$ cat config.mk
export PLATFORM = asap7
export DESIGN_NAME = maximas_uart_tx
export DESIGN_NICKNAME = d
export VERILOG_FILES = /design/src/rtl/maximas_uart_tx_pkg.sv /design/src/rtl/uart_tx_byte.sv /design/src/rtl/maximas_uart_tx.sv
export SDC_FILE = /design/constraint.sdc
export NUM_CORES = 1
export LEC_CHECK = 0
export BUFFER_PORTS_ARGS = -buffer_cell BUFx4_ASAP7_75t_R
export CAP_MARGIN = 20
export CORE_MARGIN = 1.2
export CORE_UTILIZATION = 57
export CORNER = BC
export CTS_CLUSTER_DIAMETER = 25
export DETAILED_ROUTE_END_ITERATION = 12
export PLACE_DENSITY = 0.89
export SLEW_MARGIN = 20
export SYNTH_ARGS = -nofsm -noshare
export SYNTH_HDL_FRONTEND = slang
export SYNTH_HIERARCHICAL = 1
export SYNTH_MINIMUM_KEEP_SIZE = 0
export SYNTH_SLANG_ARGS = --single-unit
$ cat constraint.sdc
# times in ps, capacitances in fF
create_clock -name clk -period 750 [get_ports clk]
set_clock_uncertainty 10 [all_clocks]
set_input_delay 0 -clock clk [delete_from_list [all_inputs] [get_ports clk]]
set_output_delay 0 -clock clk [all_outputs]
set_load 1 [all_outputs]
$ cat src/rtl/maximas_uart_tx_pkg.sv
// Shared types, constants and byte helpers for the maxima UART transmitter.
// Optional checksum byte is enabled with the MAXIMAS_UART_TX_CHECKSUM_EN macro.
package shazam_tx_pkg;

   localparam logic [7:0] SYNC_BYTE        = 8'hA5;
   localparam int         BYTES_PER_MAXIMA = 4;
   localparam int         MAXIMA_W         = 25;

   typedef logic [MAXIMA_W-1:0] maxima_t;

   typedef enum logic [2:0] {
      IDLE       = 3'd0,
      LOAD       = 3'd1,
      SEND_SYNC  = 3'd2,
      SEND_COUNT = 3'd3,
      SEND_DATA  = 3'd4,
      SEND_CSUM  = 3'd5,
      DONE       = 3'd6
   } tx_state_e;

   // Byte b of a maxima word, most significant first; byte 0 carries only bit 24.
   function automatic logic [7:0] maxima_byte(input maxima_t d, input logic [1:0] b);
      logic [7:0] r;
      case (b)
         2'd0:    r = {7'b0000000, d[24]};
         2'd1:    r = d[23:16];
         2'd2:    r = d[15:8];
         default: r = d[7:0];
      endcase
      return r;
   endfunction

   // Running XOR checksum update.
   function automatic logic [7:0] csum_update(input logic [7:0] acc, input logic [7:0] b);
      return acc ^ b;
   endfunction

endpackage

$ cat src/rtl/uart_tx_byte.sv
// 8N1 byte serializer with a valid/ready handshake. Ready rises in the last
// cycle of the stop bit so a waiting byte starts with no idle gap.
module uart_tx_byte #(
   parameter int CLKS_PER_BIT = 434
) (
   input  logic       clk,
   input  logic       reset,
   input  logic [7:0] byte_in,
   input  logic       byte_valid,
   output logic       byte_ready,
   output logic       tx
);

   localparam int             TW     = (CLKS_PER_BIT > 1) ? $clog2(CLKS_PER_BIT) : 1;
   localparam logic [TW-1:0]  T_LAST = TW'(CLKS_PER_BIT - 1);
   localparam logic [3:0]     STOP_BIT = 4'd9;

   logic          active_r;
   logic [TW-1:0] timer_r;
   logic [3:0]    bit_r;
   logic [7:0]    shift_r;
   logic          tx_r;

   assign byte_ready = !active_r || ((bit_r == STOP_BIT) && (timer_r == T_LAST));
   assign tx         = tx_r;

   // Bit timer, bit index and shift register; ones shift in so the stop bit falls out naturally.
   always_ff @(posedge clk or posedge reset) begin
      if (reset) begin
         active_r <= 1'b0;
         timer_r  <= '0;
         bit_r    <= 4'd0;
         shift_r  <= 8'hFF;
         tx_r     <= 1'b1;
      end else if (byte_valid && byte_ready) begin
         active_r <= 1'b1;
         timer_r  <= '0;
         bit_r    <= 4'd0;
         shift_r  <= byte_in;
         tx_r     <= 1'b0;
      end else if (active_r) begin
         if (timer_r == T_LAST) begin
            timer_r <= '0;
            if (bit_r == STOP_BIT) begin
               active_r <= 1'b0;
               bit_r    <= 4'd0;
               tx_r     <= 1'b1;
            end else begin
               bit_r    <= bit_r + 4'd1;
               tx_r     <= shift_r[0];
               shift_r  <= {1'b1, shift_r[7:1]};
            end
         end else begin
            timer_r <= timer_r + TW'(1);
         end
      end else begin
         tx_r <= 1'b1;
      end
   end

endmodule

$ cat src/rtl/maximas_uart_tx.sv
// Snapshots MAXIMAS_COUNT maxima words on each strobe and sends them as one
// framed 8N1 byte stream: SYNC, COUNT, 4 bytes per entry, optional checksum.
// Define MAXIMAS_UART_TX_CHECKSUM_EN to append the XOR checksum byte.
module maximas_uart_tx
   import shazam_tx_pkg::*;
#(
   parameter int MAXIMAS_COUNT = 11,
   parameter int CLKS_PER_BIT  = 434
) (
   input  logic        clk,
   input  logic        reset,
   input  logic [24:0] maximas [MAXIMAS_COUNT-1:0],
   input  logic        maximas_found_active,
   output logic        tx,
   output logic        busy,
   output logic        frame_done,
   output logic [7:0]  dropped_frames
);

   localparam int             K_W        = $clog2(MAXIMAS_COUNT + 1);
   localparam logic [K_W-1:0] K_LAST     = K_W'(MAXIMAS_COUNT - 1);
   localparam logic [1:0]     B_LAST     = 2'(BYTES_PER_MAXIMA - 1);
   localparam logic [7:0]     COUNT_BYTE = 8'(MAXIMAS_COUNT);

   tx_state_e      state_r;
   maxima_t        snap_r [MAXIMAS_COUNT-1:0];
   logic [K_W-1:0] k_r;
   logic [1:0]     b_r;
   logic [7:0]     byte_r;
   logic           byte_valid_r;
   logic           busy_r;
   logic           frame_done_r;
   logic [7:0]     dropped_r;
`ifdef MAXIMAS_UART_TX_CHECKSUM_EN
   logic [7:0]     csum_r;
`endif

   logic           byte_ready_s;
   logic           byte_fire_s;
   logic           last_s;
   logic [K_W-1:0] next_k_s;
   logic [1:0]     next_b_s;
   maxima_t        sel_s;
   logic [7:0]     next_byte_s;
   logic [7:0]     first_byte_s;
   logic           tx_s;

   assign byte_fire_s  = byte_valid_r && byte_ready_s;
   assign last_s       = (k_r == K_LAST) && (b_r == B_LAST);
   assign first_byte_s = maxima_byte(snap_r[0], 2'd0);

   // Position and value of the byte that follows the one currently presented.
   always_comb begin
      next_k_s = k_r;
      next_b_s = b_r + 2'd1;
      if (b_r == B_LAST) begin
         next_k_s = k_r + K_W'(1);
         next_b_s = 2'd0;
      end else begin
         next_k_s = k_r;
      end
      sel_s = snap_r[0];
      for (int i = 0; i < MAXIMAS_COUNT; i++) begin
         sel_s = (next_k_s == K_W'(i)) ? snap_r[i] : sel_s;
      end
      next_byte_s = maxima_byte(sel_s, next_b_s);
   end

   // Framing FSM: snapshot, byte sequencing, completion pulse and dropped-strobe counter.
   always_ff @(posedge clk or posedge reset) begin
      if (reset) begin
         state_r      <= IDLE;
         for (int i = 0; i < MAXIMAS_COUNT; i++) begin
            snap_r[i] <= '0;
         end
         k_r          <= '0;
         b_r          <= 2'd0;
         byte_r       <= 8'h00;
         byte_valid_r <= 1'b0;
         busy_r       <= 1'b0;
         frame_done_r <= 1'b0;
         dropped_r    <= 8'd0;
`ifdef MAXIMAS_UART_TX_CHECKSUM_EN
         csum_r       <= 8'h00;
`endif
      end else begin
         frame_done_r <= 1'b0;
         if (maximas_found_active && (state_r != IDLE) && (dropped_r != 8'hFF)) begin
            dropped_r <= dropped_r + 8'd1;
         end else begin
            dropped_r <= dropped_r;
         end
         case (state_r)
            IDLE: begin
               if (maximas_found_active) begin
                  for (int i = 0; i < MAXIMAS_COUNT; i++) begin
                     snap_r[i] <= maximas[i];
                  end
                  busy_r  <= 1'b1;
                  state_r <= LOAD;
               end else begin
                  state_r <= IDLE;
               end
            end
            LOAD: begin
               byte_r       <= SYNC_BYTE;
               byte_valid_r <= 1'b1;
               state_r      <= SEND_SYNC;
            end
            SEND_SYNC: begin
               if (byte_fire_s) begin
                  byte_r  <= COUNT_BYTE;
`ifdef MAXIMAS_UART_TX_CHECKSUM_EN
                  csum_r  <= COUNT_BYTE;
`endif
                  state_r <= SEND_COUNT;
               end else begin
                  state_r <= SEND_SYNC;
               end
            end
            SEND_COUNT: begin
               if (byte_fire_s) begin
                  byte_r  <= first_byte_s;
`ifdef MAXIMAS_UART_TX_CHECKSUM_EN
                  csum_r  <= csum_update(csum_r, first_byte_s);
`endif
                  k_r     <= '0;
                  b_r     <= 2'd0;
                  state_r <= SEND_DATA;
               end else begin
                  state_r <= SEND_COUNT;
               end
            end
            SEND_DATA: begin
               if (!byte_valid_r) begin
                  // Last byte handed over; wait for its stop bit to finish.
                  if (byte_ready_s) begin
                     busy_r       <= 1'b0;
                     frame_done_r <= 1'b1;
                     state_r      <= DONE;
                  end else begin
                     state_r <= SEND_DATA;
                  end
               end else if (byte_fire_s) begin
                  if (last_s) begin
                     k_r <= '0;
                     b_r <= 2'd0;
`ifdef MAXIMAS_UART_TX_CHECKSUM_EN
                     byte_r  <= csum_r;
                     state_r <= SEND_CSUM;
`else
                     byte_valid_r <= 1'b0;
`endif
                  end else begin
                     k_r    <= next_k_s;
                     b_r    <= next_b_s;
                     byte_r <= next_byte_s;
`ifdef MAXIMAS_UART_TX_CHECKSUM_EN
                     csum_r <= csum_update(csum_r, next_byte_s);
`endif
                  end
               end else begin
                  state_r <= SEND_DATA;
               end
            end
            SEND_CSUM: begin
`ifdef MAXIMAS_UART_TX_CHECKSUM_EN
               if (!byte_valid_r) begin
                  if (byte_ready_s) begin
                     busy_r       <= 1'b0;
                     frame_done_r <= 1'b1;
                     state_r      <= DONE;
                  end else begin
                     state_r <= SEND_CSUM;
                  end
               end else if (byte_fire_s) begin
                  byte_valid_r <= 1'b0;
               end else begin
                  state_r <= SEND_CSUM;
               end
`else
               byte_valid_r <= 1'b0;
               busy_r       <= 1'b0;
               state_r      <= IDLE;
`endif
            end
            DONE: begin
               state_r <= IDLE;
            end
            default: begin
               byte_valid_r <= 1'b0;
               busy_r       <= 1'b0;
               state_r      <= IDLE;
            end
         endcase
      end
   end

   uart_tx_byte #(
      .CLKS_PER_BIT (CLKS_PER_BIT)
   ) u_tx_byte (
      .clk        (clk),
      .reset      (reset),
      .byte_in    (byte_r),
      .byte_valid (byte_valid_r),
      .byte_ready (byte_ready_s),
      .tx         (tx_s)
   );

   assign tx             = tx_s;
   assign busy           = busy_r;
   assign frame_done     = frame_done_r;
   assign dropped_frames = dropped_r;

endmodule

# --- After elaboration in Yosys (flattened, before gate mapping) ---
# Cells that the tools add are included.
word_totals:
  in_bits: 278
  wordCells: 151
  register_bits: 326
  output_inout_bits: 11
classes:
  bitwise_logic: 1
  reduce_logical: 22
  n_mux: 66
  n_eq_ne: 33
  addsub: 5
op_table:
  columns: ["op", "n"]
  rows:
  - ["$mux W25", 10]
  - ["$mux W8", 9]
  - ["$mux W4", 9]
  - ["$pmux W8 S4", 1]
  - ["$mux W9", 3]
  - ["$pmux W8 S3", 1]
  - ["$eq A4 B4 Y1 const B", 5]
  - ["$mux W1", 19]
  - ["$eq A4 B3 Y1 const B", 4]
  - ["$ne A2 B2 Y1 const B", 8]
  - ["$pmux W3 S5", 1]
  - ["$mux W2", 6]
  - ["$add A9 B1 Y9 const B", 1]
  - ["$eq A9 B9 Y1 const B", 1]
  - ["$mux W3", 3]
  - ["$add A4 B1 Y4 const B", 2]
  - ["$add A8 B1 Y8 const B", 1]
  - ["$eq A4 B2 Y1 const B", 2]
  - ["$ne A8 B8 Y1 const B", 1]
  - ["$pmux W4 S2", 1]
  - ["$reduce_and A4 Y1", 2]
  - ["$reduce_or A4 Y1", 2]
  - ["$eq A3 B2 Y1 const B", 2]
  - ["$eq A3 B3 Y1 const B", 2]
  - ["21 further kinds", 31]

# --- Depth between registers and ports, before layout ---
# Gate-level depths: netlist (run 1).
depth:
  word_depth: 18
  mapped_depth: 13
  depth_no_buf: 10

# --- Cells and area by module ---
# Netlist (run 1), hierarchy kept.
modules_own_cells:
  columns: ["module", "instances", "area_each_um2", "seq_area_each_um2", "cells_per_inst"]
  rows:
  - ["maximas_uart_tx", 1, 227.667, 114.861, 1462]
  - ["uart_tx_byte", 1, 19.770, 8.719, 140]

# --- Least setup slack after synthesis (run 1) ---
# No wires, ideal clock.
synth_path:
  path_kind: "reg2reg"
  from: "register u_tx_byte.timer_r[0]"
  to: "register k_r[0]"
  path_slack_ps: 442.4
  path_stages_with_launch: 13
  synth_period_minus_slack_ps: 307.6
  n_path_buf: 3
  t_required_ps: 725.3
  setup_time_ps: 14.7
  arrival_time_ps: 282.9
  cell_sequence: "DFFASRHQNx1 > NOR2x1 > AND5x2 > AO21x2 > BUFx6f > OA21x2 > BUFx2 > AND2x2 > AND2x2 > AND2x2 > BUFx2 > AND3x1 > AO21x1"
synth_between:
  elab_chain_cells: 6
  word_cells_on_any_way: 7
  cone_classes: "eq/ne: 3; reduce/logical: 4"
synth_rtl:
  columns: ["element", "line_no", "text"]
  rows:
  - ["start, declared", "uart_tx_byte.sv:19", "logic [TW-1:0] timer_r;"]
  - ["start signal, assigned", "uart_tx_byte.sv:54", "timer_r <= timer_r + TW'(1);"]
  - ["$eq A9 B9 Y1 *", "uart_tx_byte.sv:24", "assign byte_ready = !active_r || ((bit_r == STOP_BIT) && (timer_r == T_LAST));"]
  - ["$logic_and A1 B1 Y1 *", "uart_tx_byte.sv:24", null]
  - ["$logic_or A1 B1 Y1 *", "uart_tx_byte.sv:24", null]
  - ["net byte_ready_s", "maximas_uart_tx.sv:38", "logic byte_ready_s;"]
  - ["$logic_and A1 B1 Y1 *", "maximas_uart_tx.sv:48", "assign byte_fire_s = byte_valid_r && byte_ready_s;"]
  - ["$ne A2 B2 Y1 (no line)", null, null]
  - ["$reduce_and A4 Y1 (no line) *", null, null]
  - ["end signal, assigned", "maximas_uart_tx.sv:155", "k_r <= next_k_s;"]
  - ["end, declared", "maximas_uart_tx.sv:27", "logic [K_W-1:0] k_r;"]
# The timed path passes the listed nets; every way through them passes the cells marked *.
# A chain may end at the register's enable or synchronous reset.

# --- Worst setup path in the final report (run 1) ---
layout_path:
  from: "register state_r[1]"
  to: "register snap_r[203] (netlist bit)"
layout_between:
  elab_chain_cells: 2
layout_rtl:
  columns: ["element", "line_no", "text"]
  rows:
  - ["start, declared", "maximas_uart_tx.sv:25", "tx_state_e state_r;"]
  - ["start signal, assigned", "maximas_uart_tx.sv:72", "state_r <= IDLE;"]
  - ["start signal, assigned", "maximas_uart_tx.sv:100", "state_r <= LOAD;"]
  - ["start signal, assigned", "maximas_uart_tx.sv:102", "state_r <= IDLE;"]
  - ["$logic_not A3 Y1", "maximas_uart_tx.sv:93", "case (state_r)"]
  - ["$reduce_and A2 Y1 (no line)", null, null]
  - ["end signal, assigned by index", "maximas_uart_tx.sv:97", "snap_r[i] <= maximas[i];"]
  - ["end, declared", "maximas_uart_tx.sv:26", "maxima_t snap_r [MAXIMAS_COUNT-1:0];"]
# No other way between the ends.

==> results of run 1 <==
==> critical path, cell delays in order (launching register included) <==
cell and delay [ps]:
DFFASRHQNx1_ASAP7_75t_R 69, AND2x2_ASAP7_75t_R 32, NAND2x2_ASAP7_75t_R 41, BUFx6f_ASAP7_75t_R 27, BUFx16f_ASAP7_75t_R 16, BUFx16f_ASAP7_75t_R 44, BUFx3_ASAP7_75t_R 53, NAND2x1_ASAP7_75t_R 18
OA21x2_ASAP7_75t_R 18, BUFx2_ASAP7_75t_R 13
==> logic make-up after synthesis <==
| logic type | Yosys count | share of synthesized area (%) |
|---|---|---|
| buf+inv | 184 | 4.96 |
| compound gates | 617 | 27.4 |
| flops | 326 | 49.9 |
| simple gates | 462 | 16.9 |
| other cells | 2 | 0.0354 |
| xor+xnor | 11 | 0.713 |
==> state kept, by name (all words and copies together) (netlist names), 3 cells and up <==
register / cells
byte_r: 8
dropped_frames: 8
k_r: 4
snap_r: 274
state_r: 3
u_tx_byte/bit_r: 4
u_tx_byte/shift_r: 8
u_tx_byte/timer_r: 9
==> through the flow <==
stage | std cells | total power, uW | hold WS [ps] | cell area (sq um)
2_1_floorplan | 1926 | 1830 | -5.12 | 262
3_3_place_gp | 2258 | 1980 | 11.8 | 287
3_5_place_dp | 2259 | 1990 | 11.9 | 288
4_1_cts | 2793 | 2690 | -66.5 | 331
5_1_grt | 3358 | 3000 | -32.8 | 373
6_report | 3358 | 2970 | -30.7 | 373
==> power groups by stage <==
stage	clock, uW	combinational (uW)	sequential (uW)
2_1_floorplan	0	628	1210
3_3_place_gp	0	731	1250
3_5_place_dp	0	744	1250
4_1_cts	543	913	1240
5_1_grt	575	1160	1260
6_report	566	1140	1260
==> area by class of cell <==
| type | instances | area [sq um] | area share, % |
|---|---|---|---|
| Clock inverter | 4 | 0.321 | 0.0860 |
| Inverter | 65 | 2.87 | 0.770 |
| Tie cell | 326 | 14.3 | 3.82 |
| Tap cell | 152 | 4.43 | 1.19 |
| Timing Repair Buffer | 1333 | 107 | 28.6 |
| Sequential cell | 326 | 124 | 33.1 |
| Multi-Input combinational cell | 1090 | 112 | 29.9 |
| Clock buffer | 62 | 9.23 | 2.47 |
==> timing repair <==
item	CTS	global route
setup buffers	0	0
endpoints found under the hold margin	403	404
gates resized for setup	0	0
setup endpoints to repair	0	0
hold buffers	468	562
==> worst max-delay path by stage <==
stage / end / cells past startpoint / startpoint / slack [ps]
finish: snap_r[203] / 9 / state_r[1] / 314
global route: byte_r[5] / 9 / b_r[1] / 331
CTS: byte_r[4] / 9 / b_r[0] / 357
detailed placement: byte_r[0] / 9 / b_r[0] / 362
global placement: byte_r[0] / 9 / b_r[0] / 372
floorplan: b_r[0] / 1 / reset / 161
==> cells in the final DEF (no fill, tap or decap), drive strengths merged <==
cell type	n
AND5	3
AND2	52
OAI22	9
AOI21	16
AND3	22
AO32	28
DFFASRHQN	326
AO211	5
BUF	1395
XOR2	1
NAND2	296
NAND3	5
OR4	6
TIEHI	326
XNOR2	10
NOR3	2
OA21	332
AO22	3
OAI21	14
AND4	20
AO222	1
OA31	1
OR3	32
OR2	6
OR5	4
AOI22	13
INV	69
AO21	91
AO221	42
AOI211	1
OA211	38
NOR2	14
OA22	23
==> layer usage <==
metal / vias up / global-route usage [%]
M6: 0 / 0
M3: 3649 / 35.2
M4: 700 / 5.37
M1: 8462 / -
M7: - / 0
M5: 12 / 5.98
M2: 13100 / 35.1
==> impl_metrics.yaml, run 1 <==
layout:
  finished_core_util_pct: 87.5
  final_layout_size_suffix_gt1_share_pct: 58.6
  num_antenna_cells: 0
  fillerInstances: 1291
  area_delta_synth_final_pct: 50.8
  finish.net_count: 3459
logic_synthesis:
  synth_flop_cell: "DFFASRHQNx1_ASAP7_75t_R"
  synth-seq-cells: 326
  synth_top_cells_by_count: "OA21x2_ASAP7_75t_R (332), DFFASRHQNx1_ASAP7_75t_R (326), NAND2x1_ASAP7_75t_R (295), BUFx2_ASAP7_75t_R (103), AO21x1_ASAP7_75t_R (89)"
  netlist_top_cells_area: "DFFASRHQNx1_ASAP7_75t_R (50%), OA21x2_ASAP7_75t_R (14%), NAND2x1_ASAP7_75t_R (10%)"
  ys_seq_area_share_pct: 49.9
  post_synthesis_cell_count: 1602
  synthesis.area_per_instance_sq_um: 0.154
  synth.largest_area_cell: "DFFASRHQNx1_ASAP7_75t_R"
  synth_top_area_share_pct: 49.9
  synthMostInstantiatedCell: "OA21x2_ASAP7_75t_R"
  yosys_cell_types: 42
  netlist_area_sq_um: 247
  yosysWarnings: 33
  synth_async_sr_flop_share_pct: 100
worst_setup_path:
  rr_endpoint: "snap_r[203]"
  worst_setup_path_start_kind: "flop"
  crit_arrival_ps: 486
  timing.critical_path.to_type: "flop"
  timing.setup.critical_path_class: "flop to flop"
  timing.critical_path.required_ps: 799
  critical_path_peak_fanout: 75
  r2r-start: "state_r[1]"
  worstRegToRegCells: 9
  r2r_setup_slack_ps: 314
die:
  dieHeight_um: 23.2
  core_region_area_sq_um: 427
  die_w_um: 23.2
  boundaryPins: 289
  initial_core_util_pct: 58.0
  floorplan.die_area_sq_um: 540
  floorplan.rows: 76
placed_design:
  worst_slack_at_placement_ps: 362
  placement.io_buffers: 288
  place_congestion: 0.635
  dpl.hpwl_um: 5000
sta:
  drv_slew: 0
  timing_hold_violations_final: 210
  final_min_period_over_clock_period_pct: 58.2
  tightestPinTransition_ps: 315
  totalNegativeSetupSlack_ps: 0
  worst_slack_ps: 314
  clock.fmax_mhz: 2290
  finalCriticalPeriod_ps: 436
  fin_worst_hold_slack_ps: -30.7
  slew_headroom_pct: 1.64
  setup-violations-final: 0
  grt_setup_unrepaired: "no"
status:
  outcome: "finished with violations"
  failing_checks: "negative hold slack"
route:
  postRouteWirelength_um: 9780
  maxUsedRoutingLayer: "M6"
  route.m3.wl_um: 4940
  drc: 0
  drt_iter0_markers: 880
  via_count: 26000
  drt-vias-per-instance: 7.73
  postRouteAntennaNets: 0
  routedLengthm2_um: 2290
  m4WireLength_um: 1660
  post_detailed_route_wirelength_per_cell_um: 2.91
  drt_first_pass_iters: 4
global_routing:
  grt_overflow_total: 0
  global_routing_usage_summed_across_all_routing_layers_pct: 16.6
  pin_count_of_the_biggest_net_entering_global_routing: 137
  grt_pass1_vias: 19500
  grt_pass1_wl_um: 11200
cts:
  cts_buffers: 39
  cts_tree: "done"
  clkSlewWorstSetupHoldPaths_ps: 14
  clock-sinks: 326
  cts_htree_levels: 2
  clock_path_buffers: 3
  clock_root_cell: "BUFx4_ASAP7_75t_R"
  clkLatencyLatePin_ps: 77
power:
  peakVddDrop_v: 0.00303
  powerDensity_nw_per_um2: 7960
  switching_share_pct: 31.1
  p_leak_uw: 0.210
  switchingPower_uw: 923
  pwr-share-clk_pct: 19.0
  seq_power_share_pct: 42.6
  combPwrFrac_pct: 38.4
  internal_power_uw: 2050
hold_path:
  min_delay_path_depth: 5
  hold_class: "input pin to flop"
  hold-path-endpoint: "snap_r[108]"
  min-delay-start: "maximas[108]"
job:
  timing.max_cap.violations: 0
Power figures use the tool's default switching activity.
==> inputs of run 2 (changes only) <==
==> constraint.sdc (replaced) <==
# times in ps, capacitances in fF
create_clock -name clk -period 460 [get_ports clk]
set_clock_uncertainty 10 [all_clocks]
set_input_delay 0 -clock clk [delete_from_list [all_inputs] [get_ports clk]]
set_output_delay 0 -clock clk [all_outputs]
set_load 1 [all_outputs]
==> impl_metrics.yaml, run 2 (synthesized netlist as in run 1, its figures left out) <==
status:
  outcome: "finished with violations"
  failing_checks: "negative hold slack"
route:
  drt_first_pass_iters: 4
  post_detailed_route_wirelength_per_cell_um: 2.85
  drc: 0
  postRouteWirelength_um: 9550
  route.m3.wl_um: 4770
  routedLengthm2_um: 2240
  postRouteAntennaNets: 0
  drt_iter0_markers: 956
  m4WireLength_um: 1620
  drt-vias-per-instance: 7.73
  via_count: 25900
cts:
  cts_htree_levels: 2
  post_cts_resize_count: 0
  cts_tree: "done"
  clkSlewWorstSetupHoldPaths_ps: 15
  clkLatencyLatePin_ps: 78
  holdBufCountCts: 468
  clock-sinks: 326
  clock_root_cell: "BUFx4_ASAP7_75t_R"
  clock_path_buffers: 3
  cts_buffers: 38
  postCtsSetupRepairBufs: 0
hold_path:
  hold_class: "input pin to flop"
  min-delay-start: "maximas[154]"
  hold-path-endpoint: "snap_r[154]"
  min_delay_path_depth: 5
sta:
  fin_worst_hold_slack_ps: -31.6
  final_min_period_over_clock_period_pct: 90.7
  setup-violations-final: 0
  timing_hold_violations_final: 210
  tightestPinTransition_ps: 251
  finalCriticalPeriod_ps: 417
  grt_setup_unrepaired: "no"
  slew_headroom_pct: 21.7
  worst_slack_ps: 43.0
  clock.fmax_mhz: 2400
  drv_slew: 0
  totalNegativeSetupSlack_ps: 0
worst_setup_path:
  crit_arrival_ps: 480
  critical_path_peak_fanout: 25
  rr_endpoint: "byte_r[2]"
  timing.critical_path.to_type: "flop"
  worstRegToRegCells: 9
  worst_setup_path_start_kind: "flop"
  timing.critical_path.required_ps: 523
  timing.setup.critical_path_class: "flop to flop"
  r2r-start: "b_r[1]"
  r2r_setup_slack_ps: 43
layout:
  layout.cells.most_common: "BUFx2_ASAP7_75t_R"
  final_layout_size_suffix_gt1_share_pct: 58.6
  largest_register_ff_count: 274
  registers.top_by_ff_count: "snap_r"
  num_antenna_cells: 0
  area_delta_synth_final_pct: 50.8
  finish.net_count: 3458
  top_regs: "snap_r: 274 flops, u_tx_byte/timer_r: 9 flops"
  mostFrequentLayoutCells: "BUFx2_ASAP7_75t_R (1036), OA21x2_ASAP7_75t_R (332), DFFASRHQNx1_ASAP7_75t_R (326), TIEHIx1_ASAP7_75t_R (326), NAND2x1_ASAP7_75t_R (294)"
  final_cell_area_excluding_filler_cells_sq_um: 373
placed_design:
  placedInstanceArea_sq_um: 288
  place_congestion: 0.632
  placement.io_buffers: 288
  worst_slack_at_placement_ps: 70.8
  dpl.hpwl_um: 5100
die:
  boundaryPins: 289
  floorplan.rows: 76
  dieHeight_um: 23.2
  floorplan.die_area_sq_um: 540
  core_region_area_sq_um: 427
  die_w_um: 23.2
  initial_core_util_pct: 58.0
power:
  powerDensity_nw_per_um2: 13000
  peakVddDrop_v: 0.00613
  total_power_uw: 4860
  p_leak_uw: 0.210
global_routing:
  grt_pass1_wl_um: 11200
  grt_overflow_total: 0
  grt_pass1_vias: 19500
  global_routing_usage_summed_across_all_routing_layers_pct: 16.6
  pin_count_of_the_biggest_net_entering_global_routing: 119
job:
  timing.max_cap.violations: 0
==> run 2: cell types whose count changed in the layout (fill, tap and decap cells not counted), sizes merged <==
cell / previous run / this run
INV: 69 / 67
==> run 2: final cells by class <==
class | instances | area [sq um]
flip-flops and latches | 326 | 124
multi-input cells | 1090 | 112
tie cells | 326 | 14.3
clock buffers | 62 | 9.83
well taps | 152 | 4.43
clock inverters | 2 | 0.146
repair buffers | 1333 | 106
inverters | 65 | 2.92
fillers | 1300 | 53.5
==> run 2: power by group <==
| group | switching [uW] | internal (uW) | total, uW |
|---|---|---|---|
| sequential | 431 | 1630 | 2070 |
| combinational | 641 | 1200 | 1840 |
| clock | 411 | 539 | 951 |
| total | 1480 | 3370 | 4860 |
==> run 2: worst max path at each step <==
stage,from,endpoint,slack (ps),depth (start not counted)
after floorplan,u_tx_byte/timer_r[0],k_r[0],152,12
after global placement,b_r[0],byte_r[0],81,9
after CTS,b_r[0],byte_r[4],66,9
after global routing,b_r[1],byte_r[2],42,9
final,b_r[1],byte_r[2],43,9
after detailed placement,b_r[0],byte_r[4],71,9
==> run 2: through the flow <==
step / util, % / cells
final: 87.5 / 3356
after global routing: 87.5 / 3356
after CTS: 77.8 / 2794
after detailed placement: 67.5 / 2262
after global placement: 67.5 / 2262
after floorplan: - / 1926
==> run 2: metal layers <==
| layer | track usage, % | vias to the layer above | part of all wire, % |
|---|---|---|---|
| M3 | 34.5 | 3702 | 50 |
| M5 | 6.48 | 31 | 9.2 |
| M4 | 5.65 | 685 | 17 |
| M6 | 0 | 12 | 0.21 |
| M1 | - | 8459 | - |
| M7 | 0.0942 | - | 0.22 |
| M2 | 35.1 | 13000 | 23 |
==> run 2: critical path: stages (launching register included) <==
cell,delay [ps]
DFFASRHQNx1_ASAP7_75t_R,71
OR3x1_ASAP7_75t_R,55
AND3x2_ASAP7_75t_R,43
NAND2x1_ASAP7_75t_R,81
OAI21x1_ASAP7_75t_R,20
OA211x2_ASAP7_75t_R,28
OR5x1_ASAP7_75t_R,34
AO21x1_ASAP7_75t_R,20
AO21x1_ASAP7_75t_R,17
OA22x2_ASAP7_75t_R,20
==> inputs of run 3 (changes only) <==
--- a/config.mk
+++ b/config.mk
@@ -5,7 +5,7 @@
 export SDC_FILE = /design/constraint.sdc
 export NUM_CORES = 1
 export LEC_CHECK = 0
-export BUFFER_PORTS_ARGS = -buffer_cell BUFx4_ASAP7_75t_R
+export BUFFER_PORTS_ARGS = -buffer_cell BUFx2_ASAP7_75t_R
 export CAP_MARGIN = 20
 export CORE_MARGIN = 1.2
 export CORE_UTILIZATION = 57
==> impl_metrics.yaml, run 3 (synthesized netlist as in run 1, its figures left out) <==
global_routing:
  pin_count_of_the_biggest_net_entering_global_routing: 138
  grt_util_m3_pct: 34.5
  top_usage_layer: "M2"
  grt.m4_usage_pct: 5.61
  global_routing_usage_summed_across_all_routing_layers_pct: 16.6
  grt_pass1_vias: 19400
  groute.layer.m2.usage_pct: 34.7
  grt_pass1_wl_um: 11100
  grt_overflow_total: 0
sta:
  slew_headroom_pct: 29.3
  setup-violations-final: 0
  fin_worst_hold_slack_ps: -36.9
  totalNegativeSetupSlack_ps: 0
  grt_setup_unrepaired: "no"
  final_min_period_over_clock_period_pct: 90.0
  drv_slew: 0
  finalCriticalPeriod_ps: 414
  tightestPinTransition_ps: 226
  clock.fmax_mhz: 2420
  timing_hold_violations_final: 226
power:
  combPwrFrac_pct: 37.8
  pwr-share-clk_pct: 19.1
  powerDensity_nw_per_um2: 13200
  internal_power_uw: 3290
  switchingPower_uw: 1520
  switching_share_pct: 31.5
  peakVddDrop_v: 0.00715
  seq_power_share_pct: 43.1
  p_leak_uw: 0.201
worst_setup_path:
  r2r_setup_slack_ps: 46
  timing.setup.critical_path_class: "flop to flop"
  slowest_stage: "DFFASRHQNx1_ASAP7_75t_R"
  critical_path_peak_fanout: 25
  timing.critical_path.required_ps: 511
  timing.critical_path.cells: "OR3x1 -> AND3x2 -> NAND2x1 -> OA211x2 -> OR3x1 -> AND4x1 -> OA21x2 -> OAI22x1 -> AO221x1"
  cp.buffers_inverters: 0
  critical_path.max_stage_delay_ps: 71
  timing.critical_path.to_type: "flop"
  crit_arrival_ps: 465
  worst_setup_path_start_kind: "flop"
  crit_family: "simple AND/OR/NAND/NOR gates"
  crit_path_frequent_cell: "OR3x1_ASAP7_75t_R"
cts:
  post_cts_resize_count: 0
  postCtsSetupRepairBufs: 0
  clock-sinks: 326
  clkSlewWorstSetupHoldPaths_ps: 15
  cts_buffers: 38
  clock_path_buffers: 3
  cts_htree_levels: 2
  cts_tree: "done"
  clock_root_cell: "BUFx4_ASAP7_75t_R"
  clkLatencyLatePin_ps: 78
route:
  drt_first_pass_iters: 5
  drt_iter0_markers: 930
  via_count: 26300
  drc: 0
  post_detailed_route_wirelength_per_cell_um: 2.91
  drt-vias-per-instance: 7.81
  postRouteAntennaNets: 0
  postRouteWirelength_um: 9790
layout:
  layout.cells.most_common: "BUFx2_ASAP7_75t_R"
  mostFrequentLayoutCells: "BUFx2_ASAP7_75t_R (1329), OA21x2_ASAP7_75t_R (332), DFFASRHQNx1_ASAP7_75t_R (326), TIEHIx1_ASAP7_75t_R (326), NAND2x1_ASAP7_75t_R (294)"
  area_delta_synth_final_pct: 47.5
  fillerInstances: 1324
  top_regs: "snap_r: 274 flops, u_tx_byte/timer_r: 9 flops"
  num_antenna_cells: 0
  finish.net_count: 3463
  final_cell_area_excluding_filler_cells_sq_um: 365
  final_layout_size_suffix_gt1_share_pct: 58.6
  registers.top_by_ff_count: "snap_r"
  largest_register_ff_count: 274
die:
  core_region_area_sq_um: 427
  floorplan.die_area_sq_um: 540
  die_w_um: 23.2
  floorplan.rows: 76
  boundaryPins: 289
  dieHeight_um: 23.2
  initial_core_util_pct: 58.0
placed_design:
  placedInstanceArea_sq_um: 280
  place_congestion: 0.632
  dpl.hpwl_um: 5100
  placement.io_buffers: 288
status:
  outcome: "finished with violations"
  failing_checks: "negative hold slack"
hold_path:
  hold_class: "input pin to flop"
job:
  timing.max_cap.violations: 0
==> run 3: final timing paths <==
| path | from | endpoint | depth (start not counted) |
|---|---|---|---|
| worst max-delay path | b_r[1] | byte_r[6] | 9 |
| worst min-delay path | maximas[94] | snap_r[94] | 5 |
| worst max register to register | b_r[1] | byte_r[6] | 9 |
| worst min register to register | u_tx_byte/shift_r[6] | u_tx_byte/shift_r[6] | 1 |
| max in group asynchronous | reset | snap_r[63] | 9 |
| min in group asynchronous | reset | snap_r[228] | 8 |
==> run 3: power by group through the flow <==
stage               Sequential (uW)  Combinational (uW)  Clock, uW
finish                         2070                1820        919
global route                   2070                1850        934
CTS                            2030                1440        882
detailed placement             2040                1170          0
global placement               2050                1150          0
floorplan                      1950                1020          0
==> run 3: timing repair <==
item,CTS,global route
setup endpoints to repair,0,0
hold endpoints to repair,437,440
hold buffers,468,563
==> run 3: stage by stage <==
step                total power (uW)  setup WS [ps]  util [%]  std cells
floorplan                       2970            152         -       1926
global placement                3190           81.1      65.6       2265
detailed placement              3210           73.6      65.6       2265
CTS                             4350           70.6      75.8       2798
global route                    4850           43.9      85.5       3362
finish                          4810           46.1      85.5       3362
==> run 3: worst reg2reg max path, stage delays in order, from the launching register on <==
cell and delay (ps):
DFFASRHQNx1_ASAP7_75t_R 71, OR3x1_ASAP7_75t_R 42, AND3x2_ASAP7_75t_R 57, NAND2x1_ASAP7_75t_R 74
OA211x2_ASAP7_75t_R 60, OR3x1_ASAP7_75t_R 22, AND4x1_ASAP7_75t_R 14, OA21x2_ASAP7_75t_R 18
OAI22x1_ASAP7_75t_R 11, AO221x1_ASAP7_75t_R 20
==> run 3: cell type report <==
class / instances / area, sq um / share of cell area (%)
Clock buffer: 59 / 9.05 / 2.48
Clock inverter: 6 / 0.467 / 0.128
Inverter: 65 / 2.92 / 0.799
Multi-Input combinational cell: 1090 / 112 / 30.6
Sequential cell: 326 / 124 / 33.9
Tap cell: 152 / 4.43 / 1.21
Tie cell: 326 / 14.3 / 3.91
Timing Repair Buffer: 1338 / 98.6 / 27.0
==> run 3: per-layer routing <==
layer / wire, um / part of all wire [%] / vias up
M1: - / - / 8470
M2: 2260 / 23 / 13200
M3: 4890 / 50 / 3797
M4: 1660 / 17 / 788
M5: 902 / 9.2 / 31
M6: 31 / 0.32 / 12
M7: 40 / 0.41 / -
